===== config.mk =====
export PLATFORM = asap7
export DESIGN_NAME = memorydata_arbiter_flat
export DESIGN_NICKNAME = d
export VERILOG_FILES = /design/src/rtl/memorydata_arbiter_pkg.sv /design/src/rtl/memorydata_arbiter_if.sv /design/src/rtl/memorydata_arbiter_rr_arbiter2.sv /design/src/rtl/memorydata_arbiter.sv /design/src/flat_wrapper.sv
export SDC_FILE = /design/constraint.sdc
export NUM_CORES = 1
export LEC_CHECK = 0
export BUFFER_PORTS_ARGS = -buffer_cell BUFx2_ASAP7_75t_R
export CAP_MARGIN = 40
export CORE_MARGIN = 1.2
export CORE_UTILIZATION = 51
export CORNER = WC
export DETAILED_ROUTE_END_ITERATION = 16
export PLACE_DENSITY_LB_ADDON = 0.08
export REMOVE_ABC_BUFFERS = 1
export SLEW_MARGIN = 40
export SYNTH_ARGS = -nofsm -noshare
export SYNTH_HDL_FRONTEND = slang
export SYNTH_HIERARCHICAL = 1
export SYNTH_MINIMUM_KEEP_SIZE = 0
export SYNTH_SLANG_ARGS = --single-unit

===== constraint.sdc =====
# times in ps, capacitances in fF
create_clock -name clk -period 880 [get_ports clk]
set_input_delay 176 -clock clk [delete_from_list [all_inputs] [get_ports clk]]
set_output_delay 176 -clock clk [all_outputs]
set_load 2 [all_outputs]

===== src/rtl/memorydata_arbiter_pkg.sv =====
// Shared constants for the memorydata arbiter: FSM state codes and default
// bus widths. Imported by the interface, the top level and the testbench.
package memarb_pkg;

  // Default widths match the memorydata block (256 x 8).
  localparam int ADDR_W_DEF = 8;
  localparam int DATA_W_DEF = 8;

  // Sequencer states. Kept as plain 2-bit constants so the encoding is
  // visible on waveforms and stable across tool flows.
  localparam logic [1:0] IDLE   = 2'd0;
  localparam logic [1:0] ACCESS = 2'd1;
  localparam logic [1:0] DONE   = 2'd2;

endpackage


===== src/rtl/memorydata_arbiter_if.sv =====
// Bundle of the two requester ports and the memorydata-side strobes.
// The arbiter connects through the slave modport; the environment that
// hosts the requesters and the memory uses the master modport.
interface memorydata_arbiter_if
  import memarb_pkg::*;
#(
  parameter int ADDR_W = ADDR_W_DEF,
  parameter int DATA_W = DATA_W_DEF
);

  // Requester 0: CPU load/store unit.
  logic              req0;
  logic              we0;
  logic [ADDR_W-1:0] addr0;
  logic [DATA_W-1:0] wdata0;
  logic              done0;

  // Requester 1: program/data loader.
  logic              req1;
  logic              we1;
  logic [ADDR_W-1:0] addr1;
  logic [DATA_W-1:0] wdata1;
  logic              done1;

  // Shared read result.
  logic [DATA_W-1:0] rdata;

  // memorydata side.
  logic              mem_Rm;
  logic              mem_Wm;
  logic [ADDR_W-1:0] mem_address;
  logic [DATA_W-1:0] mem_RegVal;
  logic [DATA_W-1:0] mem_Data_out;

  modport master (
    output req0, we0, addr0, wdata0,
    output req1, we1, addr1, wdata1,
    input  done0, done1, rdata,
    input  mem_Rm, mem_Wm, mem_address, mem_RegVal,
    output mem_Data_out
  );

  modport slave (
    input  req0, we0, addr0, wdata0,
    input  req1, we1, addr1, wdata1,
    output done0, done1, rdata,
    output mem_Rm, mem_Wm, mem_address, mem_RegVal,
    input  mem_Data_out
  );

endinterface


===== src/rtl/memorydata_arbiter_rr_arbiter2.sv =====
// Combinational two-way pick. `last` is the index of the requester served
// most recently; with rr_en set, a tie goes to the other one, otherwise a
// tie always goes to requester 0.
module rr_arbiter2 (
  input  logic [1:0] req,
  input  logic       last,
  input  logic       rr_en,
  output logic [1:0] gnt
);

  // One-hot grant from the current request pair.
  always_comb begin
    gnt = 2'b00;
    case (req)
      2'b01:   gnt = 2'b01;
      2'b10:   gnt = 2'b10;
      2'b11:   gnt = (rr_en && !last) ? 2'b10 : 2'b01;
      default: gnt = 2'b00;
    endcase
  end

endmodule


===== src/rtl/memorydata_arbiter.sv =====
// Two-port arbiter/sequencer in front of the memorydata block. Each transfer
// walks IDLE -> ACCESS -> DONE: the winner and its command are captured on
// the IDLE edge, the memory is strobed for one cycle, and the winner sees a
// one-cycle done pulse. All outputs come straight from flops.
module memorydata_arbiter
  import memarb_pkg::*;
#(
  parameter int ADDR_W = ADDR_W_DEF,
  parameter int DATA_W = DATA_W_DEF,
  parameter bit RR     = 1'b1
) (
  input  logic                 clk,
  input  logic                 reset,
  memorydata_arbiter_if.slave  bus
);

  // Sequencer and captured command.
  logic [1:0]        state_q, state_d;
  logic              gnt_idx_q, gnt_idx_d;
  logic              we_q, we_d;
  logic [ADDR_W-1:0] addr_q, addr_d;
  logic [DATA_W-1:0] wdata_q, wdata_d;

  // Read result and arbitration history.
  logic [DATA_W-1:0] rdata_q, rdata_d;
  logic              last_q, last_d;

  // Registered outputs.
  logic              rm_q, rm_d;
  logic              wm_q, wm_d;
  logic [ADDR_W-1:0] maddr_q, maddr_d;
  logic [DATA_W-1:0] regval_q, regval_d;
  logic              done0_q, done0_d;
  logic              done1_q, done1_d;

  // Arbitration inputs/outputs and the winner's command.
  logic [1:0]        req_vec;
  logic [1:0]        gnt;
  logic              sel_we;
  logic [ADDR_W-1:0] sel_addr;
  logic [DATA_W-1:0] sel_wdata;

  assign req_vec = {bus.req1, bus.req0};

  rr_arbiter2 u_arb (
    .req   (req_vec),
    .last  (last_q),
    .rr_en (RR),
    .gnt   (gnt)
  );

  // Mux the winning requester's command onto the capture path.
  always_comb begin
    sel_we    = bus.we0;
    sel_addr  = bus.addr0;
    sel_wdata = bus.wdata0;
    if (gnt[1]) begin
      sel_we    = bus.we1;
      sel_addr  = bus.addr1;
      sel_wdata = bus.wdata1;
    end
  end

  // Next state, command capture, read-data latch and last-grant update.
  always_comb begin
    state_d   = state_q;
    gnt_idx_d = gnt_idx_q;
    we_d      = we_q;
    addr_d    = addr_q;
    wdata_d   = wdata_q;
    rdata_d   = rdata_q;
    last_d    = last_q;
    case (state_q)
      IDLE: begin
        if (|gnt) begin
          state_d   = ACCESS;
          gnt_idx_d = gnt[1];
          we_d      = sel_we;
          addr_d    = sel_addr;
          wdata_d   = sel_wdata;
        end
      end
      ACCESS: begin
        state_d = DONE;
        last_d  = gnt_idx_q;
        if (!we_q) begin
          rdata_d = bus.mem_Data_out;
        end
      end
      DONE: begin
        state_d = IDLE;
      end
      default: begin
        state_d = IDLE;
      end
    endcase
  end

  // Decode what the outputs must show in the state being entered.
  always_comb begin
    rm_d     = 1'b0;
    wm_d     = 1'b0;
    maddr_d  = '0;
    regval_d = '0;
    done0_d  = 1'b0;
    done1_d  = 1'b0;
    if (state_d == ACCESS) begin
      rm_d     = !we_d;
      wm_d     = we_d;
      maddr_d  = addr_d;
      regval_d = we_d ? wdata_d : '0;
    end
    if (state_d == DONE) begin
      done0_d = !gnt_idx_d;
      done1_d = gnt_idx_d;
    end
  end

  // State and output registers; reset leaves requester 0 first in line.
  always_ff @(posedge clk) begin
    if (reset) begin
      state_q   <= IDLE;
      gnt_idx_q <= 1'b0;
      we_q      <= 1'b0;
      addr_q    <= '0;
      wdata_q   <= '0;
      rdata_q   <= '0;
      last_q    <= 1'b1;
      rm_q      <= 1'b0;
      wm_q      <= 1'b0;
      maddr_q   <= '0;
      regval_q  <= '0;
      done0_q   <= 1'b0;
      done1_q   <= 1'b0;
    end else begin
      state_q   <= state_d;
      gnt_idx_q <= gnt_idx_d;
      we_q      <= we_d;
      addr_q    <= addr_d;
      wdata_q   <= wdata_d;
      rdata_q   <= rdata_d;
      last_q    <= last_d;
      rm_q      <= rm_d;
      wm_q      <= wm_d;
      maddr_q   <= maddr_d;
      regval_q  <= regval_d;
      done0_q   <= done0_d;
      done1_q   <= done1_d;
    end
  end

  assign bus.mem_Rm      = rm_q;
  assign bus.mem_Wm      = wm_q;
  assign bus.mem_address = maddr_q;
  assign bus.mem_RegVal  = regval_q;
  assign bus.done0       = done0_q;
  assign bus.done1       = done1_q;
  assign bus.rdata       = rdata_q;

endmodule


===== src/flat_wrapper.sv =====
// flat-port wrapper written by rule: the top's interface ports become plain ports
module memorydata_arbiter_flat import memarb_pkg::*;
#(
  parameter int ADDR_W = ADDR_W_DEF,
  parameter int DATA_W = DATA_W_DEF,
  parameter bit RR     = 1'b1
)
  (clk, reset, bus_req0, bus_we0, bus_addr0, bus_wdata0, bus_req1, bus_we1, bus_addr1, bus_wdata1, bus_done0, bus_done1, bus_rdata, bus_mem_Rm, bus_mem_Wm, bus_mem_address, bus_mem_RegVal, bus_mem_Data_out);
  memorydata_arbiter_if #(.ADDR_W(ADDR_W), .DATA_W(DATA_W)) bus_i ();
  input  logic clk;
  input  logic reset;
  input wire logic [$bits(bus_i.req0)-1:0] bus_req0;
  input wire logic [$bits(bus_i.we0)-1:0] bus_we0;
  input wire logic [$bits(bus_i.addr0)-1:0] bus_addr0;
  input wire logic [$bits(bus_i.wdata0)-1:0] bus_wdata0;
  input wire logic [$bits(bus_i.req1)-1:0] bus_req1;
  input wire logic [$bits(bus_i.we1)-1:0] bus_we1;
  input wire logic [$bits(bus_i.addr1)-1:0] bus_addr1;
  input wire logic [$bits(bus_i.wdata1)-1:0] bus_wdata1;
  output wire logic [$bits(bus_i.done0)-1:0] bus_done0;
  output wire logic [$bits(bus_i.done1)-1:0] bus_done1;
  output wire logic [$bits(bus_i.rdata)-1:0] bus_rdata;
  output wire logic [$bits(bus_i.mem_Rm)-1:0] bus_mem_Rm;
  output wire logic [$bits(bus_i.mem_Wm)-1:0] bus_mem_Wm;
  output wire logic [$bits(bus_i.mem_address)-1:0] bus_mem_address;
  output wire logic [$bits(bus_i.mem_RegVal)-1:0] bus_mem_RegVal;
  input wire logic [$bits(bus_i.mem_Data_out)-1:0] bus_mem_Data_out;
  assign bus_i.req0 = bus_req0;
  assign bus_i.we0 = bus_we0;
  assign bus_i.addr0 = bus_addr0;
  assign bus_i.wdata0 = bus_wdata0;
  assign bus_i.req1 = bus_req1;
  assign bus_i.we1 = bus_we1;
  assign bus_i.addr1 = bus_addr1;
  assign bus_i.wdata1 = bus_wdata1;
  assign bus_done0 = bus_i.done0;
  assign bus_done1 = bus_i.done1;
  assign bus_rdata = bus_i.rdata;
  assign bus_mem_Rm = bus_i.mem_Rm;
  assign bus_mem_Wm = bus_i.mem_Wm;
  assign bus_mem_address = bus_i.mem_address;
  assign bus_mem_RegVal = bus_i.mem_RegVal;
  assign bus_i.mem_Data_out = bus_mem_Data_out;
  memorydata_arbiter #(.ADDR_W(ADDR_W), .DATA_W(DATA_W), .RR(RR)) u_core (.clk(clk), .reset(reset), .bus(bus_i));
endmodule

===== asap7_excerpts/config.mk =====
# From asap7/config.mk (excerpt)
# The design's config.mk overrides what is set with ?=.
export DONT_USE_CELLS          = *x1p*_ASAP7* *xp*_ASAP7*
export DONT_USE_CELLS          += SDF* ICG*
export PLACE_DENSITY ?= 0.60
export MIN_ROUTING_LAYER       ?= M2
export MIN_CLK_ROUTING_LAYER   ?= M4
export MAX_ROUTING_LAYER       ?= M7

===== asap7_excerpts/tech.lef =====
# From asap7/lef/asap7_tech_1x_201209.lef (excerpt)
LAYER M1
  TYPE ROUTING ;
  DIRECTION VERTICAL ;
  PITCH 0.036 ;
  WIDTH 0.018 ;
END M1
LAYER M2
  TYPE ROUTING ;
  DIRECTION HORIZONTAL ;
  WIDTH 0.018 ;
  PITCH 0.045 0.036 ;
END M2
LAYER M3
  TYPE ROUTING ;
  DIRECTION VERTICAL ;
  PITCH 0.036 ;
  WIDTH 0.018 ;
END M3
LAYER M4
  TYPE ROUTING ;
  DIRECTION HORIZONTAL ;
  PITCH 0.048 ;
  WIDTH 0.024 ;
END M4
LAYER M5
  TYPE ROUTING ;
  DIRECTION VERTICAL ;
  PITCH 0.048 ;
  WIDTH 0.024 ;
END M5
LAYER M6
  TYPE ROUTING ;
  DIRECTION HORIZONTAL ;
  PITCH 0.064 ;
  WIDTH 0.032 ;
END M6
LAYER M7
  TYPE ROUTING ;
  DIRECTION VERTICAL ;
  PITCH 0.064 ;
  WIDTH 0.032 ;
  TYPE ROUTING ;
  DIRECTION VERTICAL ;
END M7
# From asap7/lef/asap7sc7p5t_28_R_1x_220121a.lef (excerpt)
SITE asap7sc7p5t
  CLASS CORE ;
  SIZE 0.054 BY 0.270 ;
END asap7sc7p5t

===== asap7_excerpts/setRC.tcl =====
# From asap7/setRC.tcl (excerpt)
# kohm/um and fF/um, for estimates until the routed wires are extracted.
set_layer_rc -layer M2 -resistance 4.62311E-02 -capacitance 1.84542E-01
set_layer_rc -layer M3 -resistance 3.63251E-02 -capacitance 1.53955E-01
set_layer_rc -layer M4 -resistance 2.03083E-02 -capacitance 1.89434E-01
set_layer_rc -layer M5 -resistance 1.93005E-02 -capacitance 1.71593E-01
set_layer_rc -layer M6 -resistance 1.18619E-02 -capacitance 1.76146E-01
set_layer_rc -layer M7 -resistance 1.25311E-02 -capacitance 1.47030E-01
set_wire_rc -signal -resistance 3.23151E-02 -capacitance 1.73323E-01
set_wire_rc -clock -resistance 5.13971E-02 -capacitance 1.44549E-01

===== asap7_excerpts/cells.lib =====
/* Parts of the Liberty data used for synthesis and timing (excerpt, values as in the source). It
   holds, for a selection of cell families, the type with the most instances after synthesis of run
   1. Some cells of the worst setup path after layout of run 1 are included. Delay tables are given
   for some arcs of that path. The other tables are samples, cut to their first index points. All
   files have the units and conditions of the first. Everything else is left out. */
/* asap7/lib/NLDM/asap7sc7p5t_AO_RVT_SS_nldm_211120.lib.gz */
library (asap7sc7p5t_AO_RVT_SS_nldm_211120) {
  delay_model : table_lookup;
  capacitive_load_unit (1,ff);
  leakage_power_unit : "1pW";
  time_unit : "1ps";
  voltage_unit : "1V";
  nom_temperature : 100;
  nom_voltage : 0.63;
  operating_conditions (PVT_0P63V_100C) {
    process : 1;
    temperature : 100;
    voltage : 0.63;
  }
  cell (AO21x1_ASAP7_75t_R) {
    area : 0.08748;
    leakage_power () {
      value : 1595.57;
    }
    pin (Y) {
      direction : output;
      function : "(A1 * A2) + (B)";
    }
    pin (A1) {
      direction : input;
      capacitance : 0.514506;
    }
    pin (A2) {
      direction : input;
      capacitance : 0.528252;
    }
    pin (B) {
      direction : input;
      capacitance : 0.529141;
    }
  }
}
/* asap7/lib/NLDM/asap7sc7p5t_INVBUF_RVT_SS_nldm_220122.lib.gz */
library (asap7sc7p5t_INVBUF_RVT_SS_nldm_211120) {
  lu_table_template (delay_template_7x7_x1) {
    variable_1 : input_net_transition;
    variable_2 : total_output_net_capacitance;
  }
  cell (BUFx2_ASAP7_75t_R) {
    area : 0.0729;
    leakage_power () {
      value : 1885.9;
    }
    pin (Y) {
      direction : output;
      function : "A";
      timing () {
        related_pin : "A";
        timing_sense : positive_unate;
        timing_type : combinational;
        cell_rise (delay_template_7x7_x1) {
          index_1 ("5, 10, 20, 40, 80, 160, 320");
          index_2 ("1.44, 2.88, 5.76, 11.52, 23.04, 46.08, 92.16");
          values ( \
            "24.4071, 29.7048, 39.3654, 58.0474, 95.0163, 168.819, 316.285", \
            "26.3042, 31.6256, 41.1868, 59.9505, 96.839, 170.67, 318.201", \
            "29.897, 35.1704, 44.8399, 63.53, 100.531, 174.337, 321.807", \
            "36.702, 41.9959, 51.6744, 70.2806, 107.291, 181.112, 328.579", \
            "46.8935, 52.3365, 62.1418, 80.8792, 117.768, 191.583, 339.081", \
            "60.9308, 66.7068, 76.5867, 95.437, 132.318, 205.994, 353.48", \
            "79.8397, 86.3696, 96.8407, 115.442, 152.355, 226.391, 373.977" \
          );
        }
      }
    }
    pin (A) {
      direction : input;
      capacitance : 0.5065;
    }
  }
  cell (INVx1_ASAP7_75t_R) {
    area : 0.04374;
    leakage_power () {
      value : 707.158;
    }
    pin (Y) {
      direction : output;
      function : "!A";
    }
    pin (A) {
      direction : input;
      capacitance : 0.578766;
    }
  }
}
/* asap7/lib/NLDM/asap7sc7p5t_OA_RVT_SS_nldm_211120.lib.gz */
library (asap7sc7p5t_OA_RVT_SS_nldm_211120) {
  lu_table_template (delay_template_7x7_x1) {
    variable_1 : input_net_transition;
    variable_2 : total_output_net_capacitance;
  }
  cell (OA211x2_ASAP7_75t_R) {
    area : 0.11664;
    pin (Y) {
      direction : output;
      function : "(A1 * B * C) + (A2 * B * C)";
      timing () {
        related_pin : "A2";
        timing_sense : positive_unate;
        timing_type : combinational;
        cell_rise (delay_template_7x7_x1) {
          index_1 ("5, 10, 20, 40, 80, 160, 320");
          index_2 ("1.44, 2.88, 5.76, 11.52, 23.04, 46.08, 92.16");
          values ( \
            "37.2844, 43.7591, 54.6589, 74.1348, 111.435, 185.298, 332.682", \
            "38.6386, 45.1171, 56.013, 75.4973, 112.799, 186.667, 334.032", \
            "41.541, 48.0157, 58.9054, 78.4, 115.705, 189.584, 336.954", \
            "47.8231, 54.2805, 65.1626, 84.6515, 121.968, 195.848, 343.224", \
            "58.3375, 64.9339, 75.8598, 95.3524, 132.721, 206.547, 353.871", \
            "72.3161, 79.0523, 90.2397, 109.89, 147.56, 221.516, 368.843", \
            "91.0032, 98.3797, 109.835, 129.669, 167.146, 241.379, 388.786" \
          );
        }
      }
    }
    pin (A1) {
      direction : input;
      capacitance : 0.452518;
    }
    pin (A2) {
      direction : input;
      capacitance : 0.481403;
    }
    pin (B) {
      direction : input;
      capacitance : 0.364942;
    }
    pin (C) {
      direction : input;
      capacitance : 0.375156;
    }
  }
}
/* asap7/lib/NLDM/asap7sc7p5t_SEQ_RVT_SS_nldm_220123.lib */
library (asap7sc7p5t_SEQ_RVT_SS_nldm_220123) {
  power_lut_template (passive_power_template_7x1) {
    variable_1 : input_transition_time;
  }
  cell (DFFHQNx1_ASAP7_75t_R) {
    area : 0.2916;
    leakage_power () {
      value : 3148.24;
    }
    pin (QN) {
      direction : output;
      function : "IQN";
    }
    pin (CLK) {
      direction : input;
      capacitance : 0.446638;
      internal_power () {
        when : "(!D * !QN)";
        fall_power (passive_power_template_7x1) {
          index_1 ("5, 10");
          values ( \
            "0.451302, 0.449199" \
          );
        }
      }
    }
    pin (D) {
      direction : input;
      capacitance : 0.524726;
    }
    ff (IQN,IQNN) {
      clocked_on : "CLK";
      next_state : "!D";
    }
  }
}
/* asap7/lib/NLDM/asap7sc7p5t_SIMPLE_RVT_SS_nldm_211120.lib.gz */
library (asap7sc7p5t_SIMPLE_RVT_SS_nldm_211120) {
  lu_table_template (delay_template_7x7_x1) {
    variable_1 : input_net_transition;
    variable_2 : total_output_net_capacitance;
  }
  power_lut_template (power_template_7x7_x1) {
    variable_1 : input_transition_time;
    variable_2 : total_output_net_capacitance;
  }
  cell (AND2x2_ASAP7_75t_R) {
    area : 0.08748;
    leakage_power () {
      value : 2258.46;
    }
    pin (Y) {
      direction : output;
      function : "(A * B)";
      internal_power () {
        related_pin : "B";
        rise_power (power_template_7x7_x1) {
          index_1 ("5, 10");
          index_2 ("1.44, 2.88");
          values ( \
            "0.138848, 0.144898", \
            "0.13715, 0.142799" \
          );
        }
      }
    }
    pin (A) {
      direction : input;
      capacitance : 0.447496;
    }
    pin (B) {
      direction : input;
      capacitance : 0.490388;
    }
  }
  cell (NOR2x1_ASAP7_75t_R) {
    area : 0.08748;
    pin (Y) {
      direction : output;
      function : "(!A * !B)";
      timing () {
        related_pin : "B";
        timing_sense : negative_unate;
        timing_type : combinational;
        cell_fall (delay_template_7x7_x1) {
          index_1 ("5, 10, 20, 40, 80, 160, 320");
          index_2 ("0.72, 1.44, 2.88, 5.76, 11.52, 23.04, 46.08");
          values ( \
            "10.1934, 13.9223, 20.9734, 34.9962, 62.8774, 118.555, 229.875", \
            "11.8605, 15.5936, 22.746, 36.7519, 64.6009, 120.45, 231.687", \
            "15.4593, 19.281, 26.4083, 40.5106, 68.3756, 124.102, 235.211", \
            "20.5977, 25.8017, 33.9297, 48.0459, 75.9674, 131.651, 242.712", \
            "27.8939, 35.2207, 46.3748, 63.4005, 91.3216, 146.939, 257.706", \
            "38.4387, 48.4326, 64.1508, 87.6635, 122.453, 178.686, 287.481", \
            "53.7454, 67.3051, 89.0294, 120.683, 169.392, 239.551, 352.34" \
          );
        }
      }
    }
    pin (A) {
      direction : input;
      capacitance : 0.940205;
    }
    pin (B) {
      direction : input;
      capacitance : 0.955654;
    }
  }
}

Word-level counts from Yosys, hierarchy flattened:

Index checks and enable logic that the tools add are counted.

* flip-flop bits (word level): 49
* bits of input ports: 46
* output and inout port bits: 28
* logic and storage cells: 46

* eq/ne operators: 6
* bitwise gates (word level): 4
* reduce and logical (&&, ||, !) cells: 8
* muxes and demuxes: 15

Operator list (count)
* 8-bit two-way mux: 6
* 2-bit by 1-bit == test with 1-bit output (second input constant): 3
* 2-bit == test (second input constant): 3
* 2-bit case mux with 3 select lines: 1
* 2-bit OR reduction: 3
* 1-bit two-way mux: 5
* 2-bit two-way mux: 2
* 1-bit NOT: 4
* 2-bit case mux with 2 select lines: 1
* 3-bit OR reduction: 1
* 1-bit zero test: 2
* 2-bit zero test: 1
* 2-bit AND reduction: 1

Depth between registers and ports, before layout:

Gate-level depths: netlist of run 1.

* depth after elaboration: 8
* depth in mapped cells: 9

Cells and area by module:

The synthesis of run 1 kept the hierarchy.

By module, submodules not included
* memorydata_arbiter: area an instance 21.258 sq um, times used 1, cells an instance 174
* rr_arbiter2: area an instance 0.539 sq um, times used 1, cells an instance 6

Worst setup path after synthesis of run 1:

Ideal clock, no wire load.

* path kind: input-to-reg
* from: input bus_req1
* to: register u_core.we_q
* data arrival time: 470.7 ps
* path buffers: 3
* stages on the path: 9
* required time: 872.1 ps
* setup slack: 401.3 ps
* cell sequence: INVx2 > OR3x1 > AND2x4 > OA211x2 > BUFx6f > BUFx12f > OR2x2 > OA211x2 > BUFx6f

* longest elaborated chain between the ends: 5
* elaborated cells between the ends (all ways): 8
* those cells by class: eq/ne: 3; mux: 4; reduce/logical: 1

RTL lines
* start: declaration: RTL line flat_wrapper.sv:16 `input wire logic [$bits(bus_i.req1)-1:0] bus_req1;`
* 2-bit == test or 2-bit by 1-bit == test with 1-bit output (tied branches): RTL line memorydata_arbiter_rr_arbiter2.sv:14 `case (req)`
* 2-bit case mux with 3 select lines (*): RTL line memorydata_arbiter_rr_arbiter2.sv:14
* named net u_core.gnt[0]: RTL line memorydata_arbiter.sv:38 `logic [1:0] gnt;`
* 2-bit OR reduction (*): RTL line memorydata_arbiter.sv:75 `if (|gnt) begin`
* 1-bit two-way mux (*): RTL line memorydata_arbiter.sv:75
* 1-bit two-way mux (*): RTL line memorydata_arbiter.sv:73 `case (state_q)`
* end signal: assignment: RTL line memorydata_arbiter.sv:138 `we_q <= we_d;`
* end: declaration: RTL line memorydata_arbiter.sv:20 `logic we_q, we_d;`

Mark *: on every way through the listed nets, which the timed path passes. The rest lies on a longest branch.
A chain may end at the register's enable or synchronous reset.

Worst setup path after layout of run 1:

* from: input bus_req0
* to: register u_core.we_q

* longest elaborated chain between the ends: 5
* elaborated cells between the ends (all ways): 8
* those cells by class: eq/ne: 3; mux: 4; reduce/logical: 1

RTL lines
* start: declaration: RTL line flat_wrapper.sv:12 `input wire logic [$bits(bus_i.req0)-1:0] bus_req0;`
* 2-bit == test or 2-bit by 1-bit == test with 1-bit output (tied branches): RTL line memorydata_arbiter_rr_arbiter2.sv:14
* 2-bit case mux with 3 select lines (*): RTL line memorydata_arbiter_rr_arbiter2.sv:14
* named net u_core.gnt[1]: RTL line memorydata_arbiter.sv:38
* 1-bit two-way mux or 2-bit OR reduction (tied branches): RTL line memorydata_arbiter.sv:57, memorydata_arbiter.sv:75
* 1-bit two-way mux (*): RTL line memorydata_arbiter.sv:75
* 1-bit two-way mux (*): RTL line memorydata_arbiter.sv:73

Marked as above.

Cells and area after synthesis of run 1, for the excerpt's cell types:

Instances and area
* INVx1: count 36, area of all instances 1.575 sq um
* DFFHQNx1: count 33, area of all instances 9.623 sq um
* AND2x2: count 28, area of all instances 2.449 sq um
* AO21x1: count 19, area of all instances 1.662 sq um
* BUFx2: count 14, area of all instances 1.021 sq um
* OA211x2: count 10, area of all instances 1.166 sq um
* NOR2x1: count 1, area of all instances 0.087 sq um
* types not in the excerpt (15): count 39, area of all instances 4.214 sq um
* total: count 180, area of all instances 21.797 sq um

Slew, load and delay along the final worst setup path of run 1:

Loads are pin plus wire capacitance. Wire resistance can move a delay away from a plain table lookup.

* path kind: input-to-reg
* input arrival: 176.0 ps

Arc by arc
* BUFx2: arc A -> Y, edges rise -> rise, input wire delay 0.0 ps, slew at the input 0.1 ps, fanout 2, load capacitance 1.61 fF, cell delay 23.2 ps
* OA21x2: arc B -> Y, edges rise -> rise, input wire delay 0.1 ps, slew at the input 17.9 ps, fanout 1, load capacitance 1.02 fF, cell delay 33.0 ps
* NOR2x1: arc B -> Y, edges rise -> fall, input wire delay 0.1 ps, slew at the input 16.3 ps, fanout 4, load capacitance 3.06 fF, cell delay 25.8 ps
* BUFx3: arc A -> Y, edges fall -> fall, input wire delay 0.1 ps, slew at the input 39.3 ps, fanout 10, load capacitance 5.83 fF, cell delay 45.5 ps
* BUFx3: arc A -> Y, edges fall -> fall, input wire delay 1.1 ps, slew at the input 28.2 ps, fanout 9, load capacitance 5.10 fF, cell delay 40.1 ps
* INVx1: arc A -> Y, edges fall -> rise, input wire delay 1.2 ps, slew at the input 26.1 ps, fanout 1, load capacitance 0.52 fF, cell delay 15.2 ps
* BUFx2: arc A -> Y, edges rise -> rise, input wire delay 0.0 ps, slew at the input 16.1 ps, fanout 17, load capacitance 10.99 fF, cell delay 58.8 ps
* AO21x1: arc A1 -> Y, edges rise -> rise, input wire delay 4.0 ps, slew at the input 88.9 ps, fanout 11, load capacitance 7.64 fF, cell delay 85.8 ps
* OA211x2: arc A2 -> Y, edges rise -> rise, input wire delay 0.8 ps, slew at the input 119.2 ps, fanout 1, load capacitance 0.58 fF, cell delay 61.2 ps

* data arrival time: 572.1 ps
* required time: 930.8 ps
* setup slack: 358.7 ps

==> flow_metrics.env, run 1 <==
export IMPL_crit_arrival_ps=572
export IMPL_seq_area_frac_synth_pct=44.15
export IMPL_min_path_type="flop to flop"
export IMPL_critical_path_max_fanout=17
export IMPL_via_per_inst=5.574
export IMPL_drt_wirelength_per_cell_microns=1.561
export IMPL_hold_viol_final=0
export IMPL_critPathRequiredTime_ps=931
export IMPL_synth_compound_area_share_pct=14.98
export IMPL_cp_slowest_cell="AO21x1"
export IMPL_worst_slack_ps=358.7
export IMPL_p_leak_nw=349.1
export IMPL_holdBufCountCts=0
export IMPL_hpwl_microns=357.4
export IMPL_stdcell_area_sq_um=27.25
export IMPL_htree_levels=2
export IMPL_timing_setup_tns_ps=0
export IMPL_n_antenna_cell=0
export IMPL_tightest_slew_ps=151.5
export IMPL_critPathLaunchType="input port"
export IMPL_crit_chain="BUFx2, OA21x2, NOR2x1, BUFx3, BUFx3, INVx1, BUFx2, AO21x1, OA211x2"
export IMPL_synth_fa_ha_area_share_pct=0
export IMPL_io_buffers=73
export IMPL_grt_pass1_vias=1593
export IMPL_yosys_area_share_simple_pct=23.68
export IMPL_placementRows=23
export IMPL_clockBufferDepth=2
export IMPL_numCtsBuffers=5
export IMPL_pwr_density_cell_mw_per_mm2=2713
export IMPL_endpoint_kind="flop"
export IMPL_cts_repair_resized=0
export IMPL_crit_buf_inv=5
export IMPL_grt_start_max_net_pins=22
export IMPL_nets=289
export IMPL_relSlewSlack_pct=52.67
export IMPL_dpl_worst_slack_ps=297.3
export IMPL_synth_comb_area_leader="simple AND/OR/NAND/NOR gates"
export IMPL_status="complete, no violations"
export IMPL_wl_m2_microns=157
export IMPL_dieWidth_microns=8.937
export IMPL_wl_m4_microns=52
export IMPL_max_freq_mhz=1918
export IMPL_drcViolationCount=0
export IMPL_seq_area_sq_um=9.623
export IMPL_synth_cells=180
export IMPL_vias=1611
export IMPL_syn_avg_cell_area_sq_um=0.1211
export IMPL_die_area_sq_um=79.87
export IMPL_nFillCells=225
export IMPL_ir_drop_mv=0.9514
export IMPL_fin_crit_ps=521.3
export IMPL_cts_sink_count=33
export IMPL_core_area_sq_um=40.24
export IMPL_grt_first_pass_wirelength_microns=687
export IMPL_multi_input_area_sq_um=8.427
export IMPL_gp_congestion=0.5447
export IMPL_synth_warnings=34
export IMPL_clk_latency_ps=73
export IMPL_cts_root_buf="BUFx2"
export IMPL_postLayoutCoreUtil_pct=67.72
export IMPL_wl_m3_microns=204
export IMPL_drt_wl_total_microns=451
export IMPL_crit_family="buffers and inverters"
export IMPL_layout_common_cells="BUFx2 (80), INVx1 (36), DFFHQNx1 (33)"
export IMPL_io_pins=74
export IMPL_grt_overflow_total=0
export IMPL_fin_skew_ps=6.855
export IMPL_synthDistinctLibCells=22
export IMPL_start_util_pct=54.17
export IMPL_synth_seq_cells=33
export IMPL_cts_tree="built"
export IMPL_worstSetupPathType="input port to flop"
export IMPL_finalSetupViolCount=0
export IMPL_cts_clk_slew_worst_paths_ps=45
export IMPL_rsz0062_at_grt="false"
export IMPL_synth_xor_area_share_pct=0
export IMPL_final_common_cell="BUFx2"
export IMPL_max_stage_delay_ps=86
export IMPL_postCtsSetupRepairBufs=0
export IMPL_postRouteAntennaNets=0
export IMPL_min_period_over_period_pct=59.24
export IMPL_drt_initial_drc_count=0
export IMPL_die_h_microns=8.937
export IMPL_areaGrowthSynthToFinish_pct=25.02
export IMPL_post_dp_cell_area_sq_um=26.52
export IMPL_drv_cap=0
export IMPL_drive_gt1_share_pct=52.67
export IMPL_grt_use_total_pct=6.913
export IMPL_syn_area_sq_um=21.80
export IMPL_firstDrtPassIters=1
export IMPL_drv_slew=0
per-layer routing:
metal | up-vias | GRT usage, % | share of wire, %
M1 | 679 | - | -
M2 | 789 | 13.09 | 35
M3 | 99 | 13.36 | 45
M4 | 44 | 4.327 | 12
M5 | 0 | 3.313 | 8.0
M6 | 0 | 0 | 0
M7 | - | 0 | 0
flip-flops by register name, summed over array words and instances (netlist names):
register	count
u_core/bus.mem_RegVal	8
u_core/bus.mem_address	8
u_core/bus.rdata	8
u_core/state_q	2
u_core/bus.done0	1
u_core/bus.done1	1
u_core/bus.mem_Rm	1
u_core/bus.mem_Wm	1
u_core/gnt_idx_q	1
u_core/last_q	1
u_core/we_q	1
cell usage after synthesis:
library cell	number	share of area (%)
BUFx12f	2	2.4
AOI21x1	1	0.54
OA21x2	2	0.94
DFFHQNx1	33	44
OA211x2	10	5.4
OR3x1	2	0.80
AO21x1	19	7.6
AND2x4	1	0.67
OR2x2	1	0.40
OAI21x1	1	0.54
NOR2x1	1	0.40
NOR3x1	1	0.74
AND3x1	11	4.4
BUFx3	2	0.80
BUFx6f	2	1.3
TIEHIx1	1	0.20
AND2x6	1	0.80
INVx2	2	0.54
BUFx2	14	4.7
AND2x2	28	11
INVx1	36	7.2
OR4x1	9	4.2
stage by stage:
stage,power [W],hold WS (ps),cells
after floorplan,0.00005161,101.1,160
after detailed placement,0.00005776,109.9,280
after CTS,0.00007403,102.0,287
after global placement,0.00005743,106.3,280
final,0.00007392,101.4,289
after global routing,0.00007634,108.2,289
tightest hold or removal path: cells and delay by family, from the launching register on:
| kind | cells | cell delay [ps] |
|---|---|---|
| flip-flops | 1 | 94 |
| AND/OR/NAND/NOR | 1 | 31 |
| buffers and inverters | 1 | 10 |
final timing paths:
kind | slack, ps | endpoint | cells past startpoint | startpoint
setup / recovery | 359 | u_core/we_q | 9 | bus_req0
hold / removal | 101 | u_core/bus.done1 | 2 | u_core/gnt_idx_q
setup reg to reg | 376 | u_core/bus.mem_RegVal[0] | 9 | u_core/last_q
hold reg to reg | 101 | u_core/bus.done1 | 2 | u_core/gnt_idx_q
power by group:
part	switching, W	total, W	internal [W]	leakage [nW]
logic	0.00000747	0.0000169	0.00000921	253
clock network	0.0000105	0.0000175	0.00000700	7.54
registers	0.00000117	0.0000395	0.0000382	88.3
final cells by class:
class                   instances  share of cell area [%]
tie cells                       1                  0.1605
multi-input cells              88                   30.93
well taps                      46                   4.922
flip-flops and latches         33                   35.31
clock buffers                   7                   2.033
repair buffers                 76                   20.44
inverters                      38                   6.207
logic make-up after synthesis:
group,after synthesis
compound gates,33
buf+inv,58
flops,33
other cells,1
simple gates,55
Note: power is estimated with default switching activity, not from simulation.
==> inputs of run 2 (changes only) <==
CORE_UTILIZATION = 48   (was 51)
clock period = 540 ps   (was 880 ps; I/O delays follow)
==> flow_metrics.env, run 2 (synthesized netlist as in run 1, its figures left out) <==
export IMPL_status="complete, no violations"
export IMPL_finalSetupViolCount=0
export IMPL_hold_viol_final=0
export IMPL_die_h_microns=9.138
export IMPL_endpoint_kind="flop"
export IMPL_grt_start_max_net_pins=19
export IMPL_pwr_density_cell_mw_per_mm2=4392
export IMPL_worstSetupPathType="flop to flop"
export IMPL_core_area_sq_um=43.39
export IMPL_cts_root_buf="BUFx2"
export IMPL_relSlewSlack_pct=55.12
export IMPL_nFillCells=257
export IMPL_ir_drop_mv=1.100
export IMPL_firstDrtPassIters=3
export IMPL_tightest_slew_ps=143.6
export IMPL_p_leak_nw=347.5
export IMPL_holdBufCountCts=0
export IMPL_gp_congestion=0.5181
export IMPL_critPathLaunchType="flop"
export IMPL_postRouteAntennaNets=0
export IMPL_min_path_type="input port to flop"
export IMPL_placementRows=24
export IMPL_via_per_inst=5.344
export IMPL_grt_pass1_vias=1691
export IMPL_fin_crit_ps=395.1
export IMPL_postLayoutCoreUtil_pct=62.87
export IMPL_n_antenna_cell=0
export IMPL_clk_latency_ps=73
export IMPL_timing_setup_tns_ps=0
export IMPL_drv_cap=0
export IMPL_die_area_sq_um=83.50
export IMPL_cts_clk_slew_worst_paths_ps=43
export IMPL_postCtsSetupRepairBufs=0
export IMPL_top_layer="M5"
export IMPL_critical_path_max_fanout=12
export IMPL_io_buffers=73
export IMPL_io_pins=74
export IMPL_wl_m4_microns=50
export IMPL_drt_wirelength_per_cell_microns=1.440
export IMPL_clockBufferDepth=2
export IMPL_layout_common_cells="BUFx2 (82), INVx1 (36), DFFHQNx1 (33)"
export IMPL_drv_slew=0
export IMPL_vias=1555
export IMPL_crit_arrival_ps=447
export IMPL_grt_overflow_total=0
export IMPL_rsz0062_at_grt="false"
export IMPL_min_period_over_period_pct=73.17
export IMPL_max_freq_mhz=2531
export IMPL_nets=289
export IMPL_grt_use_total_pct=6.526
export IMPL_cts_sink_count=33
export IMPL_fin_skew_ps=5.730
export IMPL_critPathRequiredTime_ps=592
export IMPL_drive_gt1_share_pct=52.67
export IMPL_start_util_pct=50.24
export IMPL_htree_levels=2
export IMPL_stdcell_area_sq_um=27.28
export IMPL_drcViolationCount=0
export IMPL_hpwl_microns=351.9
export IMPL_cts_repair_resized=0
export IMPL_grt_first_pass_wirelength_microns=706
export IMPL_areaGrowthSynthToFinish_pct=25.15
export IMPL_wl_m3_microns=199
export IMPL_cts_tree="built"
export IMPL_drt_initial_drc_count=22
export IMPL_dieWidth_microns=9.138
export IMPL_drt_wl_total_microns=419
export IMPL_wl_m2_microns=143
export IMPL_numCtsBuffers=5
export IMPL_final_common_cell="BUFx2"
export IMPL_post_dp_cell_area_sq_um=26.73
-- run 2: cell count changes in the layout (fill, tap and decap cells not counted) --
cell and delta:
BUFx2 +2, BUFx3 -2
-- run 2: per-stage QoR --
stage,setup slack [ps],power (W),hold slack (ps),instances
final,144.9,0.0001198,52.60,291
after global routing,122.8,0.0001242,46.02,291
after CTS,141.0,0.0001205,50.57,291
after detailed placement,116.2,0.00009407,109.1,284
after global placement,121.2,0.00009354,108.2,284
after floorplan,75.91,0.00008395,101.1,160
-- run 2: final cells by class --
class / count / area (sq um) / area share [%]
Clock buffer: 7 / 0.5540 / 2.031
Inverter: 38 / 1.691 / 6.200
Multi-Input combinational cell: 88 / 8.427 / 30.89
Sequential cell: 33 / 9.623 / 35.28
Tap cell: 48 / 1.400 / 5.131
Tie cell: 1 / 0.04374 / 0.1603
Timing Repair Buffer: 76 / 5.540 / 20.31
-- run 2: worst paths after layout --
path,from,endpoint,slack (ps),cells past startpoint
worst min register to register,u_core/gnt_idx_q,u_core/bus.done1,107,2
worst min-delay path,reset,u_core/bus.mem_Rm,53,2
worst max-delay path,u_core/last_q,u_core/we_q,145,6
worst max register to register,u_core/last_q,u_core/we_q,145,6
-- run 2: power breakdown --
part / internal (W) / total [W] / switching (W)
registers: 0.0000623 / 0.0000643 / 0.00000184
logic: 0.0000149 / 0.0000272 / 0.0000120
clock network: 0.0000114 / 0.0000284 / 0.0000170
-- run 2: critical path, stage by stage, from the launching register on --
cell and delay, ps:
DFFHQNx1 83, INVx1 23, OA21x2 40, NOR2x1 53, AND2x2 45, AO21x1 67
OA211x2 61
-- run 2: metal layers --
metal / global-route usage [%] / vias to the layer above
M1: - / 679
M2: 10.94 / 744
M3: 12.95 / 98
M4: 4.377 / 34
M5: 3.759 / 0
M6: 0 / 0
M7: 0 / -
